`config.mk`:
```
export PLATFORM = ihp-sg13g2
export DESIGN_NAME = uart_byte_rx
export DESIGN_NICKNAME = d
export VERILOG_FILES = /design/src/rtl/uart_byte_rx.sv
export SDC_FILE = /design/constraint.sdc
export NUM_CORES = 1
export LEC_CHECK = 0
export BUFFER_PORTS_ARGS = -buffer_cell sg13g2_buf_1
export CAP_MARGIN = 30
export CORE_ASPECT_RATIO = 1.4
export CORE_MARGIN = 22
export CORE_UTILIZATION = 55
export CTS_BUF_LIST = sg13g2_buf_2
export DETAILED_ROUTE_END_ITERATION = 10
export PLACE_DENSITY_LB_ADDON = 0.05
export SLEW_MARGIN = 20
export SYNTH_ARGS = -nofsm -noshare
export SYNTH_HDL_FRONTEND = slang
export SYNTH_SLANG_ARGS = --single-unit
export TNS_END_PERCENT = 100
```
`constraint.sdc`:
```
create_clock -name clk -period 1.6 [get_ports clk]
set_clock_uncertainty 0.15 [all_clocks]
set_input_delay 0.16 -clock clk [delete_from_list [all_inputs] [get_ports clk]]
set_output_delay 0.16 -clock clk [all_outputs]
set_load 0.02 [all_outputs]
```
`src/rtl/uart_byte_rx.sv`:
```
`default_nettype none
// ============================================================================
// Module  : uart_byte_rx
// Brief   : 8N1 UART byte receiver with mid-bit sampling, one-byte holding
//           register, frame-error pulse and sticky overrun flag.
// Revision: 1.0 - initial release
// ============================================================================
module uart_byte_rx #(
  parameter int CNT = 109
) (
  input  logic       clk,
  input  logic       rst,
  input  logic       rx,
  input  logic       data_ready,
  input  logic       overrun_clr,
  output logic [7:0] RX,
  output logic       rx_valid,
  output logic       rx_byte_stop,
  output logic       frame_err,
  output logic       overrun
);

  localparam logic [1:0] c_idle  = 2'd0;
  localparam logic [1:0] c_start = 2'd1;
  localparam logic [1:0] c_data  = 2'd2;
  localparam logic [1:0] c_stop  = 2'd3;

  localparam logic [15:0] c_half_cnt = 16'((CNT - 1) / 2);
  localparam logic [15:0] c_last_cnt = 16'(CNT - 1);

  logic        r_sync1;
  logic        r_sync2;
  logic        r_sync_d;
  logic [1:0]  r_state;
  logic [15:0] r_cnt;
  logic [2:0]  r_bit_idx;
  logic [7:0]  r_shift;
  logic        r_wait_high;
  logic [7:0]  r_rx_data;
  logic        r_rx_valid;
  logic        r_byte_stop;
  logic        r_frame_err;
  logic        r_overrun;

  logic w_fall;
  logic w_tick_half;
  logic w_tick_bit;
  logic w_stop_sample;
  logic w_good;
  logic w_bad;
  logic w_overrun_set;

  assign w_fall        = r_sync_d & ~r_sync2;
  assign w_tick_half   = (r_cnt == c_half_cnt);
  assign w_tick_bit    = (r_cnt == c_last_cnt);
  assign w_stop_sample = (r_state == c_stop) && !r_wait_high && w_tick_bit;
  assign w_good        = w_stop_sample && r_sync2;
  assign w_bad         = w_stop_sample && !r_sync2;
  assign w_overrun_set = w_good && r_rx_valid && !data_ready;

  // Synchronizer flops reset high so reset release never looks like a start edge
  always_ff @(posedge clk or posedge rst) begin
    if (rst) begin
      r_sync1  <= 1'b1;
      r_sync2  <= 1'b1;
      r_sync_d <= 1'b1;
    end else begin
      r_sync1  <= rx;
      r_sync2  <= r_sync1;
      r_sync_d <= r_sync2;
    end
  end

  always_ff @(posedge clk or posedge rst) begin
    if (rst) begin
      r_state     <= c_idle;
      r_cnt       <= 16'd0;
      r_bit_idx   <= 3'd0;
      r_shift     <= 8'h00;
      r_wait_high <= 1'b0;
    end else begin
      case (r_state)
        c_idle: begin
          r_wait_high <= 1'b0;
          if (w_fall) begin
            r_state <= c_start;
            r_cnt   <= 16'd0;
          end
        end
        c_start: begin
          if (w_tick_half) begin
            r_cnt <= 16'd0;
            if (!r_sync2) begin
              r_state   <= c_data;
              r_bit_idx <= 3'd0;
            end else begin
              r_state <= c_idle;
            end
          end else begin
            r_cnt <= r_cnt + 16'd1;
          end
        end
        c_data: begin
          if (w_tick_bit) begin
            r_cnt              <= 16'd0;
            r_shift[r_bit_idx] <= r_sync2;
            r_bit_idx          <= r_bit_idx + 3'd1;
            if (r_bit_idx == 3'd7) begin
              r_state <= c_stop;
            end
          end else begin
            r_cnt <= r_cnt + 16'd1;
          end
        end
        c_stop: begin
          // After a bad stop bit, park here until the line idles high again
          if (r_wait_high) begin
            if (r_sync2) begin
              r_state     <= c_idle;
              r_wait_high <= 1'b0;
            end
          end else if (w_tick_bit) begin
            r_cnt <= 16'd0;
            if (r_sync2) begin
              r_state <= c_idle;
            end else begin
              r_wait_high <= 1'b1;
            end
          end else begin
            r_cnt <= r_cnt + 16'd1;
          end
        end
        default: begin
          r_state <= c_idle;
        end
      endcase
    end
  end

  always_ff @(posedge clk or posedge rst) begin
    if (rst) begin
      r_rx_data   <= 8'h00;
      r_rx_valid  <= 1'b0;
      r_byte_stop <= 1'b0;
      r_frame_err <= 1'b0;
      r_overrun   <= 1'b0;
    end else begin
      r_byte_stop <= w_good;
      r_frame_err <= w_bad;
      // A new byte replaces the held one only if the held one is consumed now
      if (w_good && !w_overrun_set) begin
        r_rx_data  <= r_shift;
        r_rx_valid <= 1'b1;
      end else if (r_rx_valid && data_ready) begin
        r_rx_valid <= 1'b0;
      end
      if (w_overrun_set) begin
        r_overrun <= 1'b1;
      end else if (overrun_clr) begin
        r_overrun <= 1'b0;
      end
    end
  end

  assign RX           = r_rx_data;
  assign rx_valid     = r_rx_valid;
  assign rx_byte_stop = r_byte_stop;
  assign frame_err    = r_frame_err;
  assign overrun      = r_overrun;

endmodule
`default_nettype wire

```
`ihp-sg13g2_excerpts/config.mk`:
```
# From ihp-sg13g2/config.mk (excerpt)
# A value set with ?= is a default, which the design's own settings replace.
export DONT_USE_CELLS += \
sg13g2_lgcp_1 \
sg13g2_sighold \
sg13g2_slgcp_1 \
sg13g2_dfrbp_2
export MIN_ROUTING_LAYER    ?= Metal2
export MAX_ROUTING_LAYER    ?= Metal5
```
`ihp-sg13g2_excerpts/tech.lef`:
```
# From ihp-sg13g2/lef/sg13g2_tech.lef (excerpt)
LAYER Metal2
  TYPE ROUTING ;
  DIRECTION VERTICAL ;
  PITCH 0.48 ;
  WIDTH 0.20 ;
END Metal2
LAYER Metal3
  TYPE ROUTING ;
  DIRECTION HORIZONTAL ;
  PITCH 0.42 ;
  WIDTH 0.20 ;
END Metal3
LAYER Metal4
  TYPE ROUTING ;
  DIRECTION VERTICAL ;
  PITCH 0.48 ;
  WIDTH 0.20 ;
END Metal4
LAYER Metal5
  TYPE ROUTING ;
  DIRECTION HORIZONTAL ;
  PITCH 0.42 ;
  WIDTH 0.20 ;
END Metal5
# From ihp-sg13g2/lef/sg13g2_stdcell.lef (excerpt)
SITE CoreSite
  CLASS CORE ;
  SIZE 0.48 BY 3.78 ;
END CoreSite
```
`ihp-sg13g2_excerpts/setRC.tcl`:
```
# From ihp-sg13g2/setRC.tcl (excerpt)
# kohm/um and pF/um, for estimates until the routed wires are extracted.
set_layer_rc -layer Metal2 -resistance 2.53519E-03 -capacitance 1.69121E-04
set_layer_rc -layer Metal3 -resistance 1.54329E-03 -capacitance 1.82832E-04
set_layer_rc -layer Metal4 -resistance 6.31424E-04 -capacitance 1.66454E-04
set_layer_rc -layer Metal5 -resistance 6.84051E-04 -capacitance 8.57431E-05
set_wire_rc -signal -resistance 2.07259E-03 -capacitance 1.73072E-04
set_wire_rc -clock -resistance 2.48603E-03 -capacitance 1.44812E-04
```
`ihp-sg13g2_excerpts/cells.lib`:
```
/* Parts of the Liberty data used for synthesis and timing (excerpt, values as in the source). It
   holds, for a selection of cell families, the type with the most total area after synthesis of the
   first run. Some cells of the worst setup path after layout of the first run are included. Delay
   tables are given for some arcs of that path, cut to the rows and columns near its slews and
   loads. Other cells, attributes and tables are omitted. */
/* ihp-sg13g2/lib/sg13g2_stdcell_typ_1p20V_25C.lib */
library (sg13g2_stdcell_typ_1p20V_25C) {
  delay_model : table_lookup;
  capacitive_load_unit (1,pf);
  leakage_power_unit : "1pW";
  time_unit : "1ns";
  voltage_unit : "1V";
  nom_temperature : 25;
  nom_voltage : 1.2;
  operating_conditions (sg13g2_stdcell_typ_1p20V_25C) {
    process : 1;
    temperature : 25;
    voltage : 1.2;
  }
  lu_table_template (TIMING_DELAY_7x7ds1) {
    variable_1 : input_net_transition;
    variable_2 : total_output_net_capacitance;
  }
  cell (sg13g2_a21oi_1) {
    area : 9.072;
    cell_leakage_power : 114.477;
    pin (Y) {
      direction : "output";
      function : "!((A1*A2)+B1)";
    }
    pin (A1) {
      direction : "input";
      capacitance : 0.00301392;
    }
    pin (A2) {
      direction : "input";
      capacitance : 0.00304949;
    }
    pin (B1) {
      direction : "input";
      capacitance : 0.00287829;
    }
  }
  cell (sg13g2_and3_1) {
    area : 12.7008;
    pin (X) {
      direction : "output";
      function : "(A*B*C)";
      timing () {
        related_pin : "A";
        timing_sense : positive_unate;
        timing_type : combinational;
        cell_rise (TIMING_DELAY_7x7ds1) {
          index_1 ("0.0186, 0.0966, 0.174");
          index_2 ("0.001, 0.0234");
          values ( \
            "0.0899004, 0.165508", \
            "0.1217, 0.197818", \
            "0.144849, 0.222502" \
          );
        }
      }
    }
    pin (A) {
      direction : "input";
      capacitance : 0.00253572;
    }
    pin (B) {
      direction : "input";
      capacitance : 0.00251441;
    }
    pin (C) {
      direction : "input";
      capacitance : 0.00252248;
    }
  }
  cell (sg13g2_buf_2) {
    area : 9.072;
    pin (X) {
      direction : "output";
      function : "A";
      timing () {
        related_pin : "A";
        timing_sense : positive_unate;
        timing_type : combinational;
        cell_fall (TIMING_DELAY_7x7ds1) {
          index_1 ("0.0186, 0.0966");
          index_2 ("0.001, 0.0468, 0.078");
          values ( \
            "0.0610477, 0.122568, 0.157706", \
            "0.0973287, 0.160149, 0.195372" \
          );
        }
      }
    }
    pin (A) {
      direction : "input";
      capacitance : 0.00261926;
    }
  }
  cell (sg13g2_dfrbpq_1) {
    area : 48.9888;
    cell_leakage_power : 510.516;
    pin (Q) {
      direction : "output";
      function : "IQ";
      timing () {
        related_pin : "CLK";
        timing_sense : non_unate;
        timing_type : rising_edge;
        cell_fall (TIMING_DELAY_7x7ds1) {
          index_1 ("0.0186, 0.0966, 0.174");
          index_2 ("0.001, 0.0234");
          values ( \
            "0.154285, 0.209118", \
            "0.191894, 0.246853", \
            "0.217177, 0.272107" \
          );
        }
      }
    }
    pin (CLK) {
      direction : "input";
      capacitance : 0.00276968;
    }
    pin (D) {
      direction : "input";
      capacitance : 0.00141962;
    }
    pin (RESET_B) {
      direction : "input";
      capacitance : 0.00508666;
    }
    ff (IQ,IQN) {
      clear : "RESET_B'";
      clocked_on : "CLK";
      next_state : "D";
    }
  }
  cell (sg13g2_mux2_1) {
    area : 18.144;
    cell_leakage_power : 246.339;
    pin (X) {
      direction : "output";
      function : "(!S*A0)+(S*A1)";
    }
    pin (A0) {
      direction : "input";
      capacitance : 0.00278055;
    }
    pin (A1) {
      direction : "input";
      capacitance : 0.00288461;
    }
    pin (S) {
      direction : "input";
      capacitance : 0.00505031;
    }
  }
  cell (sg13g2_nand3_1) {
    area : 9.072;
    cell_leakage_power : 87.1848;
    pin (Y) {
      direction : "output";
      function : "!(A*B*C)";
    }
    pin (A) {
      direction : "input";
      capacitance : 0.00287977;
    }
    pin (B) {
      direction : "input";
      capacitance : 0.00300949;
    }
    pin (C) {
      direction : "input";
      capacitance : 0.00297917;
    }
  }
  cell (sg13g2_nor2_1) {
    area : 7.2576;
    cell_leakage_power : 82.9235;
    pin (Y) {
      direction : "output";
      function : "!(A+B)";
    }
    pin (A) {
      direction : "input";
      capacitance : 0.00304068;
    }
    pin (B) {
      direction : "input";
      capacitance : 0.00291906;
    }
  }
  cell (sg13g2_o21ai_1) {
    area : 9.072;
    pin (Y) {
      direction : "output";
      function : "!((A1+A2)*B1)";
      timing () {
        related_pin : "A2";
        timing_sense : negative_unate;
        timing_type : combinational;
        cell_rise (TIMING_DELAY_7x7ds1) {
          index_1 ("0.0186, 0.0966");
          index_2 ("0.001, 0.0234");
          values ( \
            "0.0584838, 0.216364", \
            "0.0878974, 0.251992" \
          );
        }
      }
    }
    pin (A1) {
      direction : "input";
      capacitance : 0.00337155;
    }
    pin (A2) {
      direction : "input";
      capacitance : 0.0033406;
    }
    pin (B1) {
      direction : "input";
      capacitance : 0.00320963;
    }
  }
}
```
Cells and area after synthesis of the first run, for the excerpt's cell types
{ "synth_cells_by_type": {"columns": ["lib_cell", "n", "total_area_um2"], "rows": [
  ["dfrbpq_1", 45, 2204.5],
  ["mux2_1", 16, 290.3],
  ["nand3_1", 20, 181.4],
  ["nor2_1", 16, 116.1],
  ["a21oi_1", 10, 90.7],
  ["o21ai_1", 9, 81.6],
  ["and3_1", 1, 12.7],
  ["buf_2", 1, 9.1],
  ["other types (22)", 113, 1159.2],
  ["total", 231, 4145.7]
]} }

Cell delays on the worst setup path of the routed design of the first run
Loads are pin plus wire capacitance. Wire resistance can move a delay away from a plain table lookup.
{ "layout_path_start": {"kind": "flip-flop to flip-flop", "launch_clock_arrival_ns": 0.2625} }
{ "layout_path_arcs": {"columns": ["lib_cell", "pins", "edges", "wire_delay_in_ns", "input_slew_ns", "fanout", "load_cap_pF", "cell_delay_ns"], "rows": [
  ["dfrbpq_1", "CLK->Q", "rise->fall", 0.0000, 0.0752, 5, 0.0217, 0.2322],
  ["nor4_2", "A->Y", "fall->rise", 0.0002, 0.0742, 3, 0.0127, 0.1994],
  ["and3_1", "A->X", "rise->rise", 0.0002, 0.1660, 3, 0.0146, 0.1894],
  ["nand3_1", "B->Y", "rise->fall", 0.0002, 0.0772, 1, 0.0040, 0.0920],
  ["buf_2", "A->X", "fall->fall", 0.0000, 0.0894, 3, 0.0144, 0.1123],
  ["o21ai_1", "A2->Y", "fall->rise", 0.0003, 0.0360, 1, 0.0032, 0.0805],
  ["dlygate4sd3_1", "A->X", "rise->rise", 0.0000, 0.0716, 1, 0.0052, 0.3873]
]} }
{ "layout_path_end": {"t_arrival_ns": 1.5564, "t_required_ns": 1.5920, "path_slack_ns": 0.0356} }

==> results of run 1 <==
==> worst paths after layout <==
check / to / slack (ns) / startpoint / cells after the start
max: overrun$_DFFE_PP0P_ / 0.04 / r_cnt[13]$_DFFE_PP0P_ / 6
min: r_cnt[13]$_DFFE_PP0P_ / 0.04 / rst / 2
max reg2reg: overrun$_DFFE_PP0P_ / 0.04 / r_cnt[13]$_DFFE_PP0P_ / 6
min reg2reg: r_sync2$_DFF_PP1_ / 0.04 / r_sync1$_DFF_PP1_ / 0
min in group clk: r_sync2$_DFF_PP1_ / 0.04 / r_sync1$_DFF_PP1_ / 0
max in group asynchronous: r_state[1]$_DFFE_PP0P_ / 0.89 / rst / 4
==> cells by family after synthesis <==
group,count (synthesis),synth area share
flops,45,0.532
xor+xnor,8,0.0280
buf+inv,19,0.0346
mux,16,0.0700
simple gates,116,0.271
compound gates,27,0.0643
==> routing by layer <==
metal,vias to the layer above,routed length (um)
Metal5,-,23
Metal3,54,2680
Metal2,916,4050
Metal4,2,251
Metal1,937,-
==> power breakdown <==
| part | total, W | switching [W] | internal, W |
|---|---|---|---|
| Sequential | 0.00174 | 0.000101 | 0.00164 |
| Combinational | 0.000359 | 0.000212 | 0.000147 |
| Clock | 0.000349 | 0.000232 | 0.000117 |
==> synthesized netlist by cell type (all sizes together) (7+ instances only) <==
cell    number
a21oi       10
and2        10
buf          9
dfrbpq      45
inv         10
mux2        16
nand2       20
nand3       20
nand4       10
nor2        16
nor3         7
nor4        10
o21ai        9
==> cell type report <==
type | count | area share
clock buffer | 9 | 0.0181
clock inverter | 3 | 0.00362
inverter | 10 | 0.0121
multi-input combinational | 167 | 0.404
sequential | 45 | 0.488
timing repair buffer | 39 | 0.0736
==> per-stage QoR <==
step	setup slack (ns)	hold WS (ns)	total power (W)	util
3_3_place_gp	0.114	0.0367	0.00209	0.601
4_1_cts	0.0139	0.0386	0.00244	0.624
6_report	0.0356	0.0379	0.00245	0.630
3_5_place_dp	0.0731	0.0358	0.00210	0.601
5_1_grt	-0.0347	0.0392	0.00253	0.630
2_1_floorplan	0.284	0.0336	0.00201	-
==> flip-flops by register name (all words and copies together), names as in the netlist <==
name and cells:
RX 8, frame_err 1, overrun 1, r_bit_idx 3, r_cnt 16, r_shift 8, r_state 2, r_sync1 1
r_sync2 1, r_sync_d 1, r_wait_high 1, rx_byte_stop 1, rx_valid 1
==> worst reg2reg max path, stage delays in order, from the launching register on <==
cell	delay, ns
dfrbpq_1	0.23
nor4_2	0.20
and3_1	0.19
nand3_1	0.09
buf_2	0.11
o21ai_1	0.08
dlygate4sd3_1	0.39
==> repair_timing <==
item	4_1_cts	5_1_grt
gates resized for setup	0	6
setup buffers	0	1
endpoints found under the setup margin	0	13
hold endpoints to repair	3	0
hold buffers	4	0
==> key figures, run 1 <==
Run status
  • Outcome: complete, no violations

Global route
  • First-pass GRT wire length: 11200 um
  • GR Layer Usage Metal3: 0.0781
  • Initial antenna violation count: 0
  • Total congestion overflow: 0
  • Metal2 Use GR: 0.165
  • Vias in the first global route: about 1800
  • GRT Overall Usage: 0.0581
  • Global routing usage on Metal4: 0.00138
  • Largest net degree at the start of global routing: 9
  • Busiest layer in global routing: Metal2

STA
  • Setup tns final: 0 ns
  • Measured slew at the worst slew-check pin: 0.354 ns
  • Slew HR: 0.859
  • Fin. Hold Viols: 0
  • RSZ-0062 raised after global routing: yes
  • Max-fanout violation count: 0
  • Slew Limit Fails: 0
  • Final setup violating endpoints: 0
  • Crit share post-route: 0.978
  • Min cycle time layout: about 1.6 ns
  • Fmax: 0.639 GHz

Layout
  • Non-Filler Instances: 273
  • Filler Cell Count: between 300 and 400
  • Finished Cell Area: roughly 0.0045 sq mm
  • Multi-input logic area: around 0.0018 sq mm
  • Share of layout cells above drive strength 1: 0.0989
  • Register area: 0.00220 sq mm
  • Ant. Diodes: 0
  • Nets: 277
  • Area grow syn2layout: 8.88%
  • Most frequent cells in the layout: 45 x dfrbpq_1, 28 x buf_1, 20 x nand3_1, 18 x nand2_1
  • Most common cell after layout, fill and taps aside: dfrbpq_1

Floorplan
  • Tap cells: 0
  • Die ar.: around 0.017 sq mm
  • Top-level port count: 17
  • Rows: 26
  • Y dimension of the die: 147 um
  • Die width: roughly 120 um
  • CORE AREA: ~0.007 sq mm
  • Initial core utilization: 0.578

Route
  • DRT antenna net count: 0
  • Via count: about 1900
  • Initial DRC count: approximately 120
  • DR DRC count: 0
  • DRT Pass-1 Iters: 4
  • Post-DR vias/cell: 6.99
  • Overall routed net length: 7000 um
  • DR WL/cell: between 20 and 30 um

CTS
  • CTS Buf Count: 9
  • Root Buffer: buf_2
  • CTS H-Tree Depth: 3
  • CTS clk-pin slew, worst paths: roughly 0.080 ns
  • Max Root-Sink Buffers: 2
  • CTS tree: built
  • Later-pin clock latency in the skew report: around 0.26 ns
  • Clk sinks: 45

Power
  • Cell Pwr Density: 542 mW/mm^2
  • Worst VDD drop: 0.00390 V
  • Pleak: 190 nW

Worst setup path
  • Crit-path slowest cell: dlygate4sd3_1
  • Crit Path Max Fanout: 5
  • Critical path type: flip-flop to flip-flop
  • Req. time, crit path: around 1.6 ns
  • Crit path max-delay family: buffers and inverters
  • Worst EP arrival: approximately 1.6 ns
  • Critical Path Source Type: flip-flop
  • CP bufs+invs: 2
  • Crit-path max cell delay: a little under 0.4 ns
  • Crit. End Element: flip-flop
  • Worst path cell trace: nor4_2 > and3_1 > nand3_1 > buf_2 > o21ai_1 > dlygate4sd3_1

Yosys
  • Post-synth top area share: 0.532
  • Area of the mapped netlist: 0.00415 sq mm
  • Synth Instances: between 200 and 250
  • Cell variety after synth: 30
  • Synth top area cells: dfrbpq_1 53%, mux2_1 7.0%, nand3_1 4.4%, nand2_1 3.5%, nor2_1 2.8%
  • Syn. warnings: 1
  • #FFs+latches synth: 45
  • Largest area contributor in the netlist: dfrbpq_1
  • Syn_nets: roughly 240
  • Ys flop type: dfrbpq_1
  • Syn_area_per_cell: between 15 and 20 sq um
  • Sequential share of the synthesized area: 0.532

Hold path
  • Hold/Removal Path Class: input port to async pin

Job
  • MaxCap Viol Count: 0

Place
  • Area after DPL: approximately 0.0043 sq mm
  • GP Congestion: just under 0.5
  • Placed insts: 256
  • I/O Buffers: 16
  • Detailed Place HPWL: 5470 um
Power figures use the tool's default switching activity.
==> run 2, diff against run 1 <==
--- a/config.mk
+++ b/config.mk
@@ -5,12 +5,12 @@
 export SDC_FILE = /design/constraint.sdc
 export NUM_CORES = 1
 export LEC_CHECK = 0
-export BUFFER_PORTS_ARGS = -buffer_cell sg13g2_buf_1
+export BUFFER_PORTS_ARGS = -buffer_cell sg13g2_buf_2
 export CAP_MARGIN = 30
 export CORE_ASPECT_RATIO = 1.4
 export CORE_MARGIN = 22
 export CORE_UTILIZATION = 55
-export CTS_BUF_LIST = sg13g2_buf_2
+export CTS_BUF_LIST = sg13g2_buf_4 sg13g2_buf_8
 export DETAILED_ROUTE_END_ITERATION = 10
 export PLACE_DENSITY_LB_ADDON = 0.05
 export SLEW_MARGIN = 20
==> run 2 against run 1 <==
- worst hold slack improved by 0.0083 ns
- critical endpoint is now r_shift[6]$_DFFE_PP0P_
- global-route usage hardly changed
- wire length fell by 0.69%
- sequential power about the same
- worst setup slack improved by 0.075 ns
- count of clock-buffer cells in the layout unchanged
- clock power is 29% higher
- non-clock buffer count increased by 1
- first-iteration DRC count rose by 17%
- flip-flop and latch count unchanged
- register-to-register slack gained 0.07 ns
==> key figures, run 2 (synthesized netlist as in run 1, its figures left out) <==
Worst setup path
  • Req. time, crit path: 1.56 ns (-0.03 ns)
  • R2R Path Start: r_cnt[3]$_DFFE_PP0P_
  • Critical Path Source Type: flip-flop
  • R2r worst-path depth: 5 (-1)
  • Flop-to-flop setup slack: 0.11 ns (+0.07 ns)
  • CP bufs+invs: 0 (-2)
  • Capturing point of the worst reg2reg path: r_shift[6]$_DFFE_PP0P_
  • Crit Path Max Fanout: 6 (+1)
  • Crit. End Element: flip-flop
  • Crit-path max cell delay: 0.29 ns (-0.10 ns)
  • Worst path cell trace: nand2_1 > or4_2 > nor4_2 > nand3_1 > mux2_1
  • Crit path max-delay family: simple AND/OR/NAND/NOR gates
  • Crit-path slowest cell: or4_2
  • Critical path type: flip-flop to flip-flop
  • Worst EP arrival: 1.45 ns (-0.11 ns)

STA
  • Setup tns final: 0 ns (unchanged)
  • Measured slew at the worst slew-check pin: 0.413 ns (+0.0582 ns)
  • Crit share post-route: 0.931 (-0.0467)
  • Max-fanout violation count: 0 (unchanged)
  • Final setup violating endpoints: 0 (unchanged)
  • Min cycle time layout: 1.49 ns (-0.0747 ns)
  • Slew HR: 0.835 (-0.0232)
  • RSZ-0062 raised after global routing: no
  • Final worst slack: 0.110 ns (+0.0747 ns)
  • Fmax: 0.671 GHz (+5.0%)
  • Fin. Hold Viols: 0 (unchanged)
  • Slew Limit Fails: 0 (unchanged)

Route
  • DR DRC count: 0 (unchanged)
  • Wire length on Metal4: 238 um (-5.2%)
  • DRT antenna net count: 0 (unchanged)
  • Initial DRC count: 143 (+17%)
  • Via count: 1846 (-3.3%)
  • DRT Pass-1 Iters: 4 (unchanged)
  • Metal2 wire length: 4130 um (+1.9%)
  • DR WL/cell: 25.4 um (-1.0%)
  • Overall routed net length: 6960 um (-0.69%)
  • Metal3 Routed Length: 2590 um (-3.5%)
  • Post-DR vias/cell: 6.74 (-3.7%)

Power
  • Sequential power share: 0.688 (-0.023)
  • Total power: 0.00254 W (+3.7%)
  • Comb pwr share: 0.135 (-0.012)
  • Worst VDD drop: 0.00471 V (+21%)
  • Clock share of power: 0.177 (+0.035)
  • Internal power: 0.00200 W (+5.3%)
  • Switching Fraction: 0.210 (-0.0122)
  • Net load switching power: 0.000534 W (-2.0%)
  • Cell Pwr Density: 556 mW/mm^2 (+2.6%)
  • Pleak: 189 nW (-0.53%)

Layout
  • Most frequent cells in the layout: 45 x dfrbpq_1, 22 x buf_2, 20 x nand2_1, 20 x nand3_1
  • Largest register FFs: 16 (unchanged)
  • Most common cell after layout, fill and taps aside: dfrbpq_1
  • Most flops, register: r_cnt
  • Filler Cell Count: 348 (+0.87%)
  • Area grow syn2layout: 10.0%
  • Nets: 278 (+0.36%)
  • Ant. Diodes: 0 (unchanged)
  • Finished Cell Area: 0.00456 sq mm (+1.0%)
  • Share of layout cells above drive strength 1: 0.135 (+0.0361)

CTS
  • CTS Buf Count: 9 (unchanged)
  • CTS clk-pin slew, worst paths: 0.04 ns (-0.04 ns)
  • Clk sinks: 45 (unchanged)
  • Root Buffer: buf_4
  • CTS tree: built
  • Later-pin clock latency in the skew report: 0.23 ns (-0.03 ns)
  • Max Root-Sink Buffers: 2 (unchanged)
  • CTS H-Tree Depth: 3 (unchanged)

Floorplan
  • Top-level port count: 17 (unchanged)
  • Tap cells: 0 (unchanged)
  • Y dimension of the die: 147 um (unchanged)
  • Die width: 117 um (unchanged)
  • Initial core utilization: 0.578 (unchanged)
  • CORE AREA: 0.00717 sq mm (unchanged)
  • Rows: 26 (unchanged)
  • Die ar.: 0.0172 sq mm (unchanged)

Job
  • MaxCap Viol Count: 0 (unchanged)

Hold path
  • Hold endpoint: r_sync2$_DFF_PP1_
  • Hold/Removal Path Class: flip-flop to flip-flop
  • Hold depth: 0
  • Worst hold start: r_sync1$_DFF_PP1_

Place
  • Dpl ws: 0.0881 ns (+0.0150 ns)
  • Detailed Place HPWL: 5510 um (+0.88%)
  • Area after DPL: 0.00436 sq mm (+1.0%)
  • GP Congestion: 0.489 (about the same)
  • I/O Buffers: 16 (unchanged)

Global route
  • GRT Overall Usage: 0.0578 (-0.000297)
  • Largest net degree at the start of global routing: 9 (unchanged)
  • Vias in the first global route: 1730 (-3.0%)
  • Initial antenna violation count: 0 (unchanged)
  • First-pass GRT wire length: 10900 um (-2.8%)
  • Total congestion overflow: 0 (unchanged)

Run status
  • Outcome: complete, no violations
==> run 2: changes by cell type in the layout (fill, tap and decap cells not counted) <==
cell and change:
buf_1 -13, buf_4 +9, buf_2 +6, nand2_1 +2, nand2_2 -2, dlygate4sd3_1 -1, nor3_1 +1, nor3_2 -1
nor4_1 +1, nor4_2 -1, or2_1 +1, or2_2 -1
==> run 2: worst max path at each step <==
stage | from | to | slack, ns | cells after the start
floorplan | r_cnt[2]$_DFFE_PP0P_ | r_shift[0]$_DFFE_PP0P_ | 0.28 | 6
global placement | r_cnt[13]$_DFFE_PP0P_ | r_shift[6]$_DFFE_PP0P_ | 0.12 | 5
detailed placement | r_cnt[3]$_DFFE_PP0P_ | r_shift[0]$_DFFE_PP0P_ | 0.09 | 5
CTS | r_cnt[3]$_DFFE_PP0P_ | r_shift[0]$_DFFE_PP0P_ | 0.08 | 5
global route | r_cnt[5]$_DFFE_PP0P_ | r_state[1]$_DFFE_PP0P_ | 0.002 | 5
finish | r_cnt[3]$_DFFE_PP0P_ | r_shift[6]$_DFFE_PP0P_ | 0.11 | 5
==> run 2: final cells by class <==
class / count / area [sq um] / share of cell area
clock inverters: 3 / 16.3 / 0.00358
multi-input cells: 167 / 1800 / 0.394
inverters: 10 / 54.4 / 0.0119
flip-flops and latches: 45 / 2200 / 0.483
repair buffers: 40 / 357 / 0.0784
clock buffers: 9 / 131 / 0.0286
==> run 2: repair_timing <==
action | in CTS | in global routing
gates resized for setup | 0 | 0
hold endpoints to repair | 2 | 2
hold buffers | 2 | 1
endpoints found under the setup margin | 0 | 3
setup buffers | 0 | 1
==> run 2: power by group through the flow <==
stage,logic (W),clock network (W),registers [W]
final,0.000342,0.000449,0.00175
after global routing,0.000376,0.000507,0.00175
after CTS,0.000337,0.000464,0.00174
after detailed placement,0.000331,0,0.00176
after global placement,0.000327,0,0.00176
after floorplan,0.000277,0,0.00173
==> run 2: metrics by stage <==
stage	instances	hold slack, ns	utilization
4_1_cts	272	0.00150	0.633
6_report	274	0.0463	0.636
3_5_place_dp	258	0.0362	0.608
5_1_grt	274	0.0524	0.636
2_1_floorplan	231	0.0336	-
3_3_place_gp	258	0.0352	0.608
==> run 2: routing by layer <==
layer,share of wire,global-route usage
Metal2,0.59,0.172
Metal3,0.37,0.0723
Metal4,0.034,0
Metal5,0.00086,0
==> run 3, diff against run 2 <==
--- a/config.mk
+++ b/config.mk
@@ -9,7 +9,7 @@
 export CAP_MARGIN = 30
 export CORE_ASPECT_RATIO = 1.4
 export CORE_MARGIN = 22
-export CORE_UTILIZATION = 55
+export CORE_UTILIZATION = 41
 export CTS_BUF_LIST = sg13g2_buf_4 sg13g2_buf_8
 export DETAILED_ROUTE_END_ITERATION = 10
 export PLACE_DENSITY_LB_ADDON = 0.05
==> run 3 against run 2 <==
- cell count grew 4.4%
- final area is 2.5% higher
- clock power increased by 0.9%
- die area is 22% higher
- total power increased by 0.86%
- count of clock-buffer cells in the layout did not move
- sequential share of layout area shrank 1.2 points
- wire length rose by 4.5%
- global-route usage shrank 0.64 points
- non-clock buffer count rose by 12
- critical path type unchanged
==> key figures, run 3 (synthesized netlist as in run 1, its figures left out) <==
Run status
  • Outcome: complete, no violations

STA
  • Measured slew at the worst slew-check pin: 0.305 ns (-0.107 ns)
  • Fin. Hold Viols: 0 (unchanged)
  • Final worst slack: 0.0836 ns (-0.0267 ns)
  • Fmax: 0.659 GHz (-1.8%)
  • Final setup violating endpoints: 0 (unchanged)
  • Slew Limit Fails: 0 (unchanged)
  • Min cycle time layout: 1.52 ns (+0.0267 ns)
  • Slew HR: 0.878 (+0.0427)
  • Max-fanout violation count: 0 (unchanged)
  • Crit share post-route: 0.948 (+0.0167)

Worst setup path
  • Worst path cell trace: nor4_2 > nand3_1 > buf_1 > or4_1 > a221oi_1 > nor2_1
  • Worst EP arrival: 1.48 ns (+0.03 ns)
  • Crit path max-delay family: simple AND/OR/NAND/NOR gates
  • CP bufs+invs: 1 (+1)
  • R2r worst-path depth: 6 (+1)
  • Crit Path Max Fanout: 6 (unchanged)
  • Crit-path slowest cell: or4_1
  • Req. time, crit path: 1.56 ns (about the same)
  • Critical path type: flip-flop to flip-flop
  • Cell count along the critical path: 6 (+1)
  • Crit. End Element: flip-flop
  • Crit-path max cell delay: 0.25 ns (-0.04 ns)
  • Critical Path Source Type: flip-flop

Layout
  • Nets: 290 (+4.3%)
  • Filler Cell Count: 588 (+69%)
  • Register area: 0.00220 sq mm (unchanged)
  • Share of layout cells above drive strength 1: 0.133 (-0.00217)
  • Most flops, register: r_cnt
  • Finished Cell Area: 0.00468 sq mm (+2.5%)
  • Ant. Diodes: 0 (unchanged)
  • Most frequent cells in the layout: 45 x dfrbpq_1, 27 x buf_1, 20 x nand2_1, 20 x nand3_1, 20 x buf_2
  • Largest register FFs: 16 (unchanged)
  • Fin util: 0.472 (-0.164)
  • Multi-input logic area: 0.00181 sq mm (+0.40%)
  • Most common cell after layout, fill and taps aside: dfrbpq_1
  • Non-Filler Instances: 286 (+4.4%)
  • Area grow syn2layout: 12.8%

Route
  • DRT antenna net count: 0 (unchanged)
  • DR DRC count: 0 (unchanged)
  • DR WL/cell: 25.4 um (+0.16%)
  • Initial DRC count: 100 (-30%)
  • Overall routed net length: 7270 um (+4.5%)
  • Post-DR vias/cell: 6.36 (-5.6%)
  • DRT Pass-1 Iters: 4 (unchanged)
  • Via count: 1819 (-1.5%)

Hold path
  • Hold/Removal Path Class: input port to async pin

Power
  • Worst VDD drop: 0.00566 V (+20%)
  • Total power: 0.00256 W (+0.86%)
  • Pleak: 346 nW (+83%)
  • Cell Pwr Density: 547 mW/mm^2 (-1.6%)

CTS
  • Clk sinks: 45 (unchanged)
  • CTS tree: built
  • CTS Buf Count: 9 (unchanged)
  • CTS H-Tree Depth: 3 (unchanged)
  • CTS clk-pin slew, worst paths: 0.04 ns (about the same)
  • Max Root-Sink Buffers: 2 (unchanged)
  • Root Buffer: buf_4
  • Later-pin clock latency in the skew report: 0.23 ns (about the same)

Floorplan
  • Initial core utilization: 0.419 (-0.159)
  • Die ar.: 0.0210 sq mm (+22%)
  • CORE AREA: 0.00990 sq mm (+38%)
  • Top-level port count: 17 (unchanged)
  • Rows: 31 (+19%)
  • Tap cells: 0 (unchanged)
  • Die width: 129 um (+9.9%)
  • Y dimension of the die: 163 um (+11%)

Global route
  • First-pass GRT wire length: 11600 um (+6.7%)
  • Largest net degree at the start of global routing: 9 (unchanged)
  • GRT Overall Usage: 0.0514 (-0.00641)
  • Initial antenna violation count: 0 (unchanged)
  • Vias in the first global route: 1829 (+5.7%)
  • Total congestion overflow: 0 (unchanged)

Place
  • Placed insts: 268 (+3.9%)
  • Dpl ws: 0.103 ns (+0.0153 ns)
  • GP Congestion: 0.453 (-7.4%)
  • I/O Buffers: 16 (unchanged)
  • Area after DPL: 0.00444 sq mm (+2.0%)
  • Detailed Place HPWL: 5710 um (+3.6%)

Job
  • MaxCap Viol Count: 0 (unchanged)
[run 3: metrics by stage]
| stage | hold WS, ns | TNS, ns |
|---|---|---|
| 2_1_floorplan | 0.0336 | 0 |
| 3_3_place_gp | 0.0347 | 0 |
| 3_5_place_dp | 0.0342 | 0 |
| 4_1_cts | 0.000638 | 0 |
| 5_1_grt | 0.0549 | -0.00550 |
| 6_report | 0.0466 | 0 |
[run 3: report_power, final]
part / internal [W] / switching, W / total [W]
registers: 0.00165 / 0.0000932 / 0.00174
logic: 0.000155 / 0.000210 / 0.000365
clock network: 0.000212 / 0.000240 / 0.000453
[run 3: final timing paths]
check / start / end / slack (ns)
min: rst / r_cnt[10]$_DFFE_PP0P_ / 0.05
max: r_cnt[7]$_DFFE_PP0P_ / r_bit_idx[2]$_DFFE_PP0P_ / 0.08
min reg2reg: r_sync1$_DFF_PP1_ / r_sync2$_DFF_PP1_ / 0.05
min in group clk: r_sync1$_DFF_PP1_ / r_sync2$_DFF_PP1_ / 0.05
max in group asynchronous: rst / RX[4]$_DFFE_PP0P_ / 0.86
max reg2reg: r_cnt[7]$_DFFE_PP0P_ / r_bit_idx[2]$_DFFE_PP0P_ / 0.08
[run 3: layout make-up]
cell class | instances | area share
Sequential cell | 45 | 0.471
Multi-Input combinational cell | 167 | 0.386
Timing Repair Buffer | 52 | 0.0993
Clock buffer | 9 | 0.0279
Inverter | 10 | 0.0116
Clock inverter | 3 | 0.00349
[run 3: routing by layer]
metal	track usage	up-vias	routed length, um
Metal4	0.00225	0	196
Metal3	0.0700	36	2760
Metal2	0.142	817	4310
Metal1	-	966	-
Metal5	0	-	0
[run 3: repair_timing]
item / in CTS / in global routing
endpoints found under the setup margin: 0 / 4
hold buffers: 2 / 1
setup buffers: 0 / 3
hold endpoints to repair: 2 / 1
gates resized for setup: 0 / 1
